[config.mk]
export PLATFORM = asap7
export DESIGN_NAME = time_syn_frame_parser
export DESIGN_NICKNAME = d
export VERILOG_FILES = /design/src/rtl/time_syn_frame_parser.sv
export SDC_FILE = /design/constraint.sdc
export NUM_CORES = 1
export LEC_CHECK = 0
export BUFFER_PORTS_ARGS = -buffer_cell BUFx2_ASAP7_75t_R
export CAP_MARGIN = 5
export CELL_PAD_IN_SITES_DETAIL_PLACEMENT = 0
export CELL_PAD_IN_SITES_GLOBAL_PLACEMENT = 2
export CORE_AREA = 1 1 24 24.2
export CORNER = WC
export CTS_CLUSTER_SIZE = 25
export DETAILED_ROUTE_END_ITERATION = 8
export DIE_AREA = 0 0 25 25.2
export GPL_ROUTABILITY_DRIVEN = 0
export PLACE_DENSITY = 0.86
export SLEW_MARGIN = 20
export SYNTH_ARGS = -nofsm -noshare
export SYNTH_HDL_FRONTEND = slang
export SYNTH_SLANG_ARGS = --single-unit
export TNS_END_PERCENT = 5
[constraint.sdc]
# times in ps, capacitances in fF
create_clock -name i_clk -period 1215 [get_ports i_clk]
set_input_delay 121.5 -clock i_clk [delete_from_list [all_inputs] [get_ports i_clk]]
set_output_delay 121.5 -clock i_clk [all_outputs]
set_load 2 [all_outputs]
[src/rtl/time_syn_frame_parser.sv]
// Time-sync frame decoder on the MAC RX AXI-Stream: validates and classifies frames,
// presents TS / RET / STD time values with a one-cycle pulse at a fixed latency of 2.
module time_syn_frame_parser #(
    parameter logic [15:0] P_MAGIC     = 16'h5453,
    parameter int          P_FRAME_LEN = 8,
    parameter logic [7:0]  P_TYPE_TS   = 8'h01,
    parameter logic [7:0]  P_TYPE_RET  = 8'h02,
    parameter logic [7:0]  P_TYPE_STD  = 8'h03,
    parameter int          P_ERR_W     = 16
) (
    input  logic               i_clk,
    input  logic               i_rst_n,
    input  logic               i_rx_axis_tvalid,
    input  logic [63:0]        i_rx_axis_tdata,
    input  logic               i_rx_axis_tlast,
    input  logic [7:0]         i_rx_axis_tkeep,
    input  logic               i_rx_axis_tuser,
    output logic [63:0]        o_recv_time_stamp,
    output logic               o_recv_ts_valid,
    output logic [63:0]        o_recv_return_ts,
    output logic               o_recv_return_valid,
    output logic [63:0]        o_recv_std_time,
    output logic               o_recv_std_valid,
    output logic               o_frame_err,
    output logic [P_ERR_W-1:0] o_frame_err_cnt
);

    localparam logic [7:0] LAST_CNT = 8'(P_FRAME_LEN - 1);

    typedef enum logic [1:0] {S_HDR, S_BODY, S_DROP} state_t;

    function automatic logic type_known(input logic [7:0] t);
        return (t == P_TYPE_TS) || (t == P_TYPE_RET) || (t == P_TYPE_STD);
    endfunction

    function automatic logic [P_ERR_W-1:0] sat_inc(input logic [P_ERR_W-1:0] v);
        return (&v) ? v : v + 1'b1;
    endfunction

    logic        vld_p1;
    logic [63:0] data_p1;
    logic        last_p1;
    logic [7:0]  keep_p1;
    logic        user_p1;

    state_t      state, state_n;
    logic [7:0]  cnt, cnt_n;
    logic [7:0]  type_r, type_n;
    logic [63:0] cand, cand_n;
    logic        bad, bad_n;
    logic        resync, resync_n;
    logic        commit, err_det, bad_cur;

    // Stage 1: register every rx input
    always_ff @(posedge i_clk or negedge i_rst_n) begin
        if (!i_rst_n) begin
            vld_p1  <= 1'b0;
            data_p1 <= '0;
            last_p1 <= 1'b0;
            keep_p1 <= '0;
            user_p1 <= 1'b0;
        end else begin
            vld_p1  <= i_rx_axis_tvalid;
            data_p1 <= i_rx_axis_tdata;
            last_p1 <= i_rx_axis_tlast;
            keep_p1 <= i_rx_axis_tkeep;
            user_p1 <= i_rx_axis_tuser;
        end
    end

    always_ff @(posedge i_clk or negedge i_rst_n) begin
        if (!i_rst_n) begin
            state  <= S_HDR;
            cnt    <= '0;
            type_r <= '0;
            cand   <= '0;
            bad    <= 1'b0;
            resync <= 1'b1;
        end else begin
            state  <= state_n;
            cnt    <= cnt_n;
            type_r <= type_n;
            cand   <= cand_n;
            bad    <= bad_n;
            resync <= resync_n;
        end
    end

    // After reset the tail of an interrupted frame is dropped silently until a tlast or a good header
    always_comb begin
        state_n  = state;
        cnt_n    = cnt;
        type_n   = type_r;
        cand_n   = cand;
        bad_n    = bad;
        resync_n = resync;
        commit   = 1'b0;
        err_det  = 1'b0;
        bad_cur  = bad | (keep_p1 != 8'hFF);
        if (vld_p1) begin
            case (state)
                S_HDR: begin
                    if (last_p1) begin
                        err_det  = 1'b1;
                        resync_n = 1'b0;
                    end else if (data_p1[63:48] == P_MAGIC && type_known(data_p1[47:40]) &&
                                 keep_p1 == 8'hFF) begin
                        type_n   = data_p1[47:40];
                        cnt_n    = 8'd1;
                        bad_n    = 1'b0;
                        resync_n = 1'b0;
                        state_n  = S_BODY;
                    end else begin
                        state_n = S_DROP;
                    end
                end
                S_BODY: begin
                    if (cnt == 8'd1) cand_n = data_p1;
                    bad_n = bad_cur;
                    if (last_p1) begin
                        state_n = S_HDR;
                        if (cnt == LAST_CNT && !bad_cur && !user_p1) commit  = 1'b1;
                        else                                          err_det = 1'b1;
                    end else if (cnt == LAST_CNT) begin
                        state_n = S_DROP;
                    end else begin
                        cnt_n = cnt + 8'd1;
                    end
                end
                S_DROP: begin
                    if (last_p1) begin
                        err_det  = 1'b1;
                        resync_n = 1'b0;
                        state_n  = S_HDR;
                    end
                end
                default: state_n = S_HDR;
            endcase
        end
    end

    // Stage 2: commit to the typed output register, pulse outputs
    always_ff @(posedge i_clk or negedge i_rst_n) begin
        if (!i_rst_n) begin
            o_recv_time_stamp   <= '0;
            o_recv_ts_valid     <= 1'b0;
            o_recv_return_ts    <= '0;
            o_recv_return_valid <= 1'b0;
            o_recv_std_time     <= '0;
            o_recv_std_valid    <= 1'b0;
            o_frame_err         <= 1'b0;
            o_frame_err_cnt     <= '0;
        end else begin
            o_recv_ts_valid     <= commit && (type_r == P_TYPE_TS);
            o_recv_return_valid <= commit && (type_r == P_TYPE_RET);
            o_recv_std_valid    <= commit && (type_r == P_TYPE_STD);
            o_frame_err         <= err_det && !resync;
            if (commit && type_r == P_TYPE_TS)  o_recv_time_stamp <= cand;
            if (commit && type_r == P_TYPE_RET) o_recv_return_ts  <= cand;
            if (commit && type_r == P_TYPE_STD) o_recv_std_time   <= cand;
            if (err_det && !resync) o_frame_err_cnt <= sat_inc(o_frame_err_cnt);
        end
    end

endmodule

==> out/summary.txt, run 1 <==
Final ANT Viol Nets: 0
Final worst slack: 463.6 ps
Die area: 630.0 sq um
Clock Skew: 15.65 ps
Total power: 434.7 uW
WS Path Type: flip-flop to flip-flop
Slew Limit Fails: 0
Max Fclk: 1331 MHz
Drt total wl: 5015 microns
Register area share after synthesis: 62.70%
Total CTS buffers: 22
Number of H-tree levels: 1
Syn_area_per_cell: 0.1659 sq um
Crit end category: flip-flop
Async S/R FF share, synth: 100.0%
First drt pass iteration count: 4
Hold-fix buffers, CTS: 75
Total GRT Usage: 9.563%
Layout Cells excl Fill: 2,245
Share of layout cells above drive strength 1: 28.67%
RSZ-0062 raised after global routing: false
CTS Sinks: 371
Least-Margin Pin Slew: 240.0 ps
Initial core utilization: 42.59%
Post-synth top area share: 62.70%
Crit Reg-Reg Startpoint: last_p1
Syn Inst Count: 1,352
Worst Path Required: 1334 ps
CTS tree: built
Row cnt: 85
Run status: complete, no violations
Min Tclk post-route: 751.4 ps
Routing usage on M4: 2.323%
R2r setup slk: 464 ps
Placed cells: 2,127
GR Overflow Total: 0
CP Max Fanout: 45
Cell area after synthesis: 224.3 sq um
Synth warn: 1
Clk pin slew, worst setup/hold paths: 23 ps
R2R depth: 10
Port Buffers: 288
Power per Cell Area: 1555 nW/um^2
Die Height: 25.20 microns
Post-synth cell types: 31
Leakage: 3.225 uW
Max cap viols: 0
ANT cells: 0
Vias/cell: 6.589
M3 Use GR: 19.51%
Io pins: 289
DRT iter0 DRCs: 286
Post-CTS setup buffers: 0
Synth top area cells: DFFASRHQNx1 63%, AOI21x1 9.8%, AND3x1 5.5%
Arr. time, crit path: 871 ps
Max_slew headroom: 25.01%
HP Class: primary input to asynchronous set/reset pin
DRC errors left: 0
Seq cells post-synth: 371
GR peak layer: M2
Area of the core: 526.7 sq um
Die width: 25 microns
Fin crit share: 61.84%
Maximum vdd ir drop: 0.7528 mV
Yosys top cell by area: DFFASRHQNx1
WL per Instance: 2.234 microns
Global-route wire length before repair: 7759 microns
Growth of design area from synthesis to finish: 24.58%
Pre-CTS setup slack: 491.6 ps
Final nets: 2,137
Setup TNS: 0 ps
Post-cts sizing count: 0
Clock Latency Late Sink: 135 ps
M2 Usage GRT: 23.00%
Max Root-Sink Buffers: 3
Clock Tree Root: BUFx8
Dominant synthesized flop cell: DFFASRHQNx1
Startpoint types: flip-flop
R2R Path End: o_recv_time_stamp[6]
Hold Slack: 0.9308 ps
Setup Viol. Count Final: 0
Final hold viol count: 0
Vias in the first global route: 13,881
Largest net degree at the start of global routing: 93
Via count: 14,792
Final HPWL DP: 3474 microns
==> critical path, stage by stage (launching register included) <==
cell and delay [ps]:
DFFASRHQNx1 122, INVx1 57, AND4x1 54, AND4x1 50, AND3x1 58, BUFx2 110
BUFx5 83, BUFx16f 42, BUFx16f 45, AND3x1 51, AOI21x1 16
==> power breakdown <==
| part | internal, uW | switching, uW | leakage, uW | total, uW |
|---|---|---|---|---|
| combinational | 14.5 | 23.1 | 2.31 | 39.9 |
| sequential | 177 | 5.18 | 0.723 | 183 |
| clock | 112 | 99.4 | 0.187 | 212 |
==> cells by family after synthesis <==
family,Yosys count,share of synthesized area [%]
flops,371,62.70
xor+xnor,13,0.9360
simple gates,370,14.90
buf+inv,314,7.118
other cells,1,0.01950
compound gates,283,14.33
==> worst max path at each step <==
| stage | start | endpoint | slack, ps |
|---|---|---|---|
| floorplan | o_frame_err_cnt[0] | o_frame_err_cnt[14] | 659 |
| global placement | last_p1 | o_recv_std_time[15] | 498 |
| detailed placement | state[0] | o_recv_time_stamp[20] | 492 |
| CTS | last_p1 | o_recv_time_stamp[3] | 482 |
| global route | last_p1 | o_recv_time_stamp[10] | 442 |
| finish | last_p1 | o_recv_time_stamp[6] | 464 |
==> Yosys cell counts (all sizes together), types with 5 or more instances <==
cell type,number
AND2,69
DFFASRHQN,371
NOR2,12
OA21,74
AND4,15
NAND2,86
OR5,5
BUF,76
AND3,140
INV,238
OR3,16
XNOR2,13
AOI21,189
OR4,15
AO21,7
==> cells in the final DEF (no fill, tap or decap), drive strengths merged, types with 3 or more instances in the layout <==
master       n
AND2        69
AND3       140
AND4        15
AND5         4
AO21         7
AOI21      189
BUF        419
DFFASRHQN  371
INV        247
NAND2       86
NOR2        12
OA21        74
OAI21        3
OR2          4
OR3         16
OR4         15
OR5          5
TIEHI      371
XNOR2       13
==> per-layer routing <==
layer,share of wire (%),wire length (microns),vias up
M4,8.6,432,184
M3,50,2490,803
M7,0,0,-
M6,0,0,0
M1,-,-,5341
M2,38,1920,8462
M5,3.4,172,2
==> metrics by stage <==
step	utilization [%]	area, sq um
6_report	53.05	279.4
5_1_grt	53.05	279.4
4_1_cts	52.81	278.2
3_5_place_dp	50.04	263.5
3_3_place_gp	49.90	262.8
2_1_floorplan	-	240.5
==> layout make-up <==
type                       count  area (sq um)
multi-input combinational    666         67.65
inverter                     238         10.45
clock buffer                  29         8.048
tie                          371         16.23
sequential                   371         140.6
fill                        2817         247.3
timing repair buffer         390         30.37
clock inverter                10         1.094
tap                          170         4.957
==> state kept, by name, summed over array words and instances (netlist names), 2 cells and up <==
name	flops
o_recv_std_time	64
state	2
cnt	8
type_r	8
o_frame_err_cnt	16
o_recv_return_ts	64
keep_p1	8
data_p1	64
o_recv_time_stamp	64
cand	64
No activity file was read; power rests on OpenSTA's default activity.
==> run 2: changes to the inputs <==
--- a/config.mk
+++ b/config.mk
@@ -5,17 +5,18 @@
 export SDC_FILE = /design/constraint.sdc
 export NUM_CORES = 1
 export LEC_CHECK = 0
+export ABC_AREA = 1
 export BUFFER_PORTS_ARGS = -buffer_cell BUFx2_ASAP7_75t_R
 export CAP_MARGIN = 5
 export CELL_PAD_IN_SITES_DETAIL_PLACEMENT = 0
 export CELL_PAD_IN_SITES_GLOBAL_PLACEMENT = 2
-export CORE_AREA = 1 1 24 24.2
+export CORE_AREA = 1 1 25.7 25.9
 export CORNER = WC
 export CTS_CLUSTER_SIZE = 25
 export DETAILED_ROUTE_END_ITERATION = 8
-export DIE_AREA = 0 0 25 25.2
+export DIE_AREA = 0 0 26.7 26.9
 export GPL_ROUTABILITY_DRIVEN = 0
-export PLACE_DENSITY = 0.86
+export PLACE_DENSITY = 0.8
 export SLEW_MARGIN = 20
 export SYNTH_ARGS = -nofsm -noshare
 export SYNTH_HDL_FRONTEND = slang
==> constraint.sdc (replaced) <==
# times in ps, capacitances in fF
create_clock -name i_clk -period 790 [get_ports i_clk]
set_input_delay 79 -clock i_clk [delete_from_list [all_inputs] [get_ports i_clk]]
set_output_delay 79 -clock i_clk [all_outputs]
set_load 2 [all_outputs]
==> run 2 against run 1 <==
  * Worst hold slack better by 5.7 ps
  * Critical path type unchanged
  * Routed wire length is 17% higher
  * Design area up 9.9%
  * Largest power group unchanged
  * Flip-flop and latch count did not move
  * Largest cell class unchanged
  * Global-route usage grew 0.29 points
==> out/summary.txt, run 2 <==
Run status: complete, no violations (unchanged)
Crit end category: flip-flop (unchanged)
Worst-path cell chain: NOR2x1 > NAND2x2 > INVx2 > NAND2x1 > NOR2x1 > NAND3x1 > BUFx6f > BUFx3 > OAI21x1 > OAI21x1 (was INVx1 > AND4x1 > AND4x1 > AND3x1 > BUFx2 > BUFx5 > BUFx16f > BUFx16f > AND3x1 > AOI21x1)
Final nets: 2,381 (was 2,137)
Least-Margin Pin Slew: 240.4 ps (was 240.0 ps)
Maximum vdd ir drop: 1.278 mV (was 0.7528 mV)
Flop pwr share: 39.6% (was 42.0%)
Sw Ratio: 29.39% (was 29.38%)
Max Fclk: 1496 MHz (was 1331 MHz)
Hold-fix buffers, CTS: 229 (was 75)
Fin crit share: 84.63% (was 61.84%)
CTS Sinks: 371 (unchanged)
GR Overflow Total: 0 (unchanged)
Growth of design area from synthesis to finish: 27.52% (was 24.58%)
Die Height: 26.90 microns (was 25.20 microns)
HP Class: primary input to asynchronous set/reset pin (unchanged)
Async S/R FF share, synth: 100.0% (unchanged)
Clk pin slew, worst setup/hold paths: 22 ps (was 23 ps)
CTS tree: built (unchanged)
Synth warn: 1 (unchanged)
Count leader, synth: OAI21x1 (was DFFASRHQNx1)
Die area: 718.2 sq um (was 630.0 sq um)
CP max-delay cell: BUFx3 (was DFFASRHQNx1)
Leakage: 3.319 uW (was 3.225 uW)
Routing usage on M4: 2.248% (was 2.323%)
Final hold viol count: 0 (unchanged)
Syn_area_per_cell: 0.1663 sq um (was 0.1659 sq um)
Total GRT Usage: 9.852% (was 9.563%)
Via count: 16,634 (was 14,792)
Clock Tree Root: BUFx8 (unchanged)
M2 Usage GRT: 23.89% (was 23.00%)
Cell area after synthesis: 240.8 sq um (was 224.3 sq um)
WS Path Type: flip-flop to flip-flop (unchanged)
Clock Skew: 14.13 ps (was 15.65 ps)
Clock Latency Late Sink: 137 ps (was 135 ps)
Arr. time, crit path: 760 ps (was 871 ps)
Seq cells post-synth: 371 (unchanged)
Global-route wire length before repair: 8969 microns (was 7759 microns)
CP peak stage delay: 115 ps (was 122 ps)
CP Max Fanout: 69 (was 45)
First drt pass iteration count: 3 (was 4)
Row cnt: 91 (was 85)
Clk pwr share: 48.5% (was 48.8%)
Setup TNS: 0 ps (unchanged)
Logic pwr share: 11.9% (was 9.2%)
Startpoint types: flip-flop (unchanged)
Vias/cell: 6.651 (was 6.589)
Post-synth cell types: 28 (was 31)
Port Buffers: 288 (unchanged)
Share of layout cells above drive strength 1: 27.38% (was 28.67%)
Power per Cell Area: 2339 nW/um^2 (was 1555 nW/um^2)
Max_slew headroom: 24.88% (was 25.01%)
DRT iter0 DRCs: 331 (was 286)
Syn Inst Count: 1,448 (was 1,352)
GR peak layer: M2 (unchanged)
Initial core utilization: 39.80% (was 42.59%)
Most frequent cells in the layout: 521 x BUFx2, 426 x OAI21x1, 371 x DFFASRHQNx1, 371 x TIEHIx1, 248 x INVx1 (was 371 x DFFASRHQNx1, 371 x TIEHIx1, 369 x BUFx2)
Switching Power: 211.0 uW (was 127.7 uW)
Min Tclk post-route: 668.5 ps (was 751.4 ps)
Total CTS buffers: 23 (was 22)
Total power: 718.0 uW (was 434.7 uW)
WL per Instance: 2.345 microns (was 2.234 microns)
Most common cell after layout, fill and taps aside: BUFx2
Register area share after synthesis: 58.41% (was 62.70%)
# fillers: 3,139 (was 2,817)
Slew Limit Fails: 0 (unchanged)
ANT cells: 0 (unchanged)
Post-CTS setup buffers: 0 (unchanged)
Internal: 503.7 uW (was 303.7 uW)
Setup Viol. Count Final: 0 (unchanged)
M3 Use GR: 20.18% (was 19.51%)
Number of H-tree levels: 1 (unchanged)
Yosys top cell by area: DFFASRHQNx1 (unchanged)
Commonest cells post-synth: 426 x OAI21x1, 371 x DFFASRHQNx1, 250 x INVx1 (was 371 x DFFASRHQNx1, 238 x INVx1, 189 x AOI21x1)
Largest net degree at the start of global routing: 70 (was 93)
Drt total wl: 5866 microns (was 5015 microns)
Io pins: 289 (unchanged)
Post-synth top area share: 58.41% (was 62.70%)
Die width: 26.70 microns (was 25 microns)
Final HPWL DP: 3902 microns (was 3474 microns)
Area of the core: 605.0 sq um (was 526.7 sq um)
Final ANT Viol Nets: 0 (unchanged)
Dominant synthesized flop cell: DFFASRHQNx1 (unchanged)
Worst Path Required: 881 ps (was 1334 ps)
Max cap viols: 0 (unchanged)
Vias in the first global route: 15,579 (was 13,881)
RSZ-0062 raised after global routing: false (unchanged)
DRC errors left: 0 (unchanged)
Max Root-Sink Buffers: 3 (unchanged)
Synth top area cells: DFFASRHQNx1 58%, OAI21x1 21%, INVx1 4.5% (was DFFASRHQNx1 63%, AOI21x1 9.8%, AND3x1 5.5%)
==> run 2: changes by cell type after synthesis, sizes merged, moves of 38 or more <==
cell and delta:
NOR2 +38, NAND2 -38, OAI21 +423, AND2 -55, AOI21 -123, AND3 -71
OA21 -67
==> run 2: metrics by stage <==
stage | std cells | worst slack [ps] | area, sq um | hold slack, ps | util [%]
final | 2501 | 121.5 | 307.0 | 6.648 | 50.75
after CTS | 2497 | 129.0 | 305.9 | 1.789 | 50.56
after floorplan | 1818 | 314.9 | 257.0 | 36.16 | -
after global placement | 2228 | 144.5 | 279.2 | 85.84 | 46.14
after detailed placement | 2228 | 137.8 | 279.2 | 85.91 | 46.14
after global routing | 2501 | 91.58 | 307.0 | 1.831 | 50.75
==> run 2: final cells by class <==
| type | count | area [sq um] | area share (%) |
|---|---|---|---|
| Clock buffer | 36 | 9.287 | 3.025 |
| Clock inverter | 4 | 0.6415 | 0.2089 |
| Inverter | 252 | 11.14 | 3.628 |
| Tie cell | 371 | 16.23 | 5.285 |
| Timing Repair Buffer | 546 | 41.79 | 13.61 |
| Sequential cell | 371 | 140.6 | 45.81 |
| Multi-Input combinational cell | 739 | 82.00 | 26.71 |
| Tap cell | 182 | 5.307 | 1.729 |
==> run 2: routing by layer <==
layer | up-vias | part of all wire (%) | routed length, microns
M1 | 5981 | - | -
M4 | 192 | 8.3 | 489
M6 | 0 | 0 | 0
M3 | 836 | 50 | 2919
M5 | 0 | 3.4 | 197
M7 | - | 0 | 0
M2 | 9625 | 39 | 2260
==> run 2: power by group through the flow <==
| stage | Clock [uW] | Combinational [uW] | Sequential, uW |
|---|---|---|---|
| after floorplan | 0 | 47.3 | 289 |
| after global placement | 0 | 69.5 | 290 |
| after detailed placement | 0 | 70.1 | 291 |
| after CTS | 353 | 85.1 | 285 |
| after global routing | 367 | 90.5 | 285 |
| final | 348 | 85.2 | 285 |
==> run 2: worst paths after layout <==
kind | from | endpoint | slack (ps) | depth (start not counted)
max reg2reg | cnt[1] | o_recv_time_stamp[50] | 121 | 10
min | i_rst_n | resync | 7 | 4
max | cnt[1] | o_recv_time_stamp[50] | 121 | 10
min in group i_clk | i_rx_axis_tdata[61] | data_p1[61] | 20 | 4
max in group asynchronous | i_rst_n | cand[19] | 625 | 5
min reg2reg | type_r[5] | type_r[5] | 87 | 1
==> run 2: cells by family (layout without fill, tap and decap cells) <==
logic type	Yosys count	after routing	share of synthesized area (%)
compound gates	511	511	24.62
xor+xnor	15	15	0.9992
simple gates	213	213	8.441
buf+inv	337	838	7.515
flops	371	371	58.41
other cells	1	371	0.01817
==> run 2: critical path, delay by kind of cell (launching register included) <==
kind                   cells  cell delay (ps)
buffers and inverters      3              239
and+or+nand+nor            5              186
AOI/OAI and AO/OA          2               52
DFF                        1              104
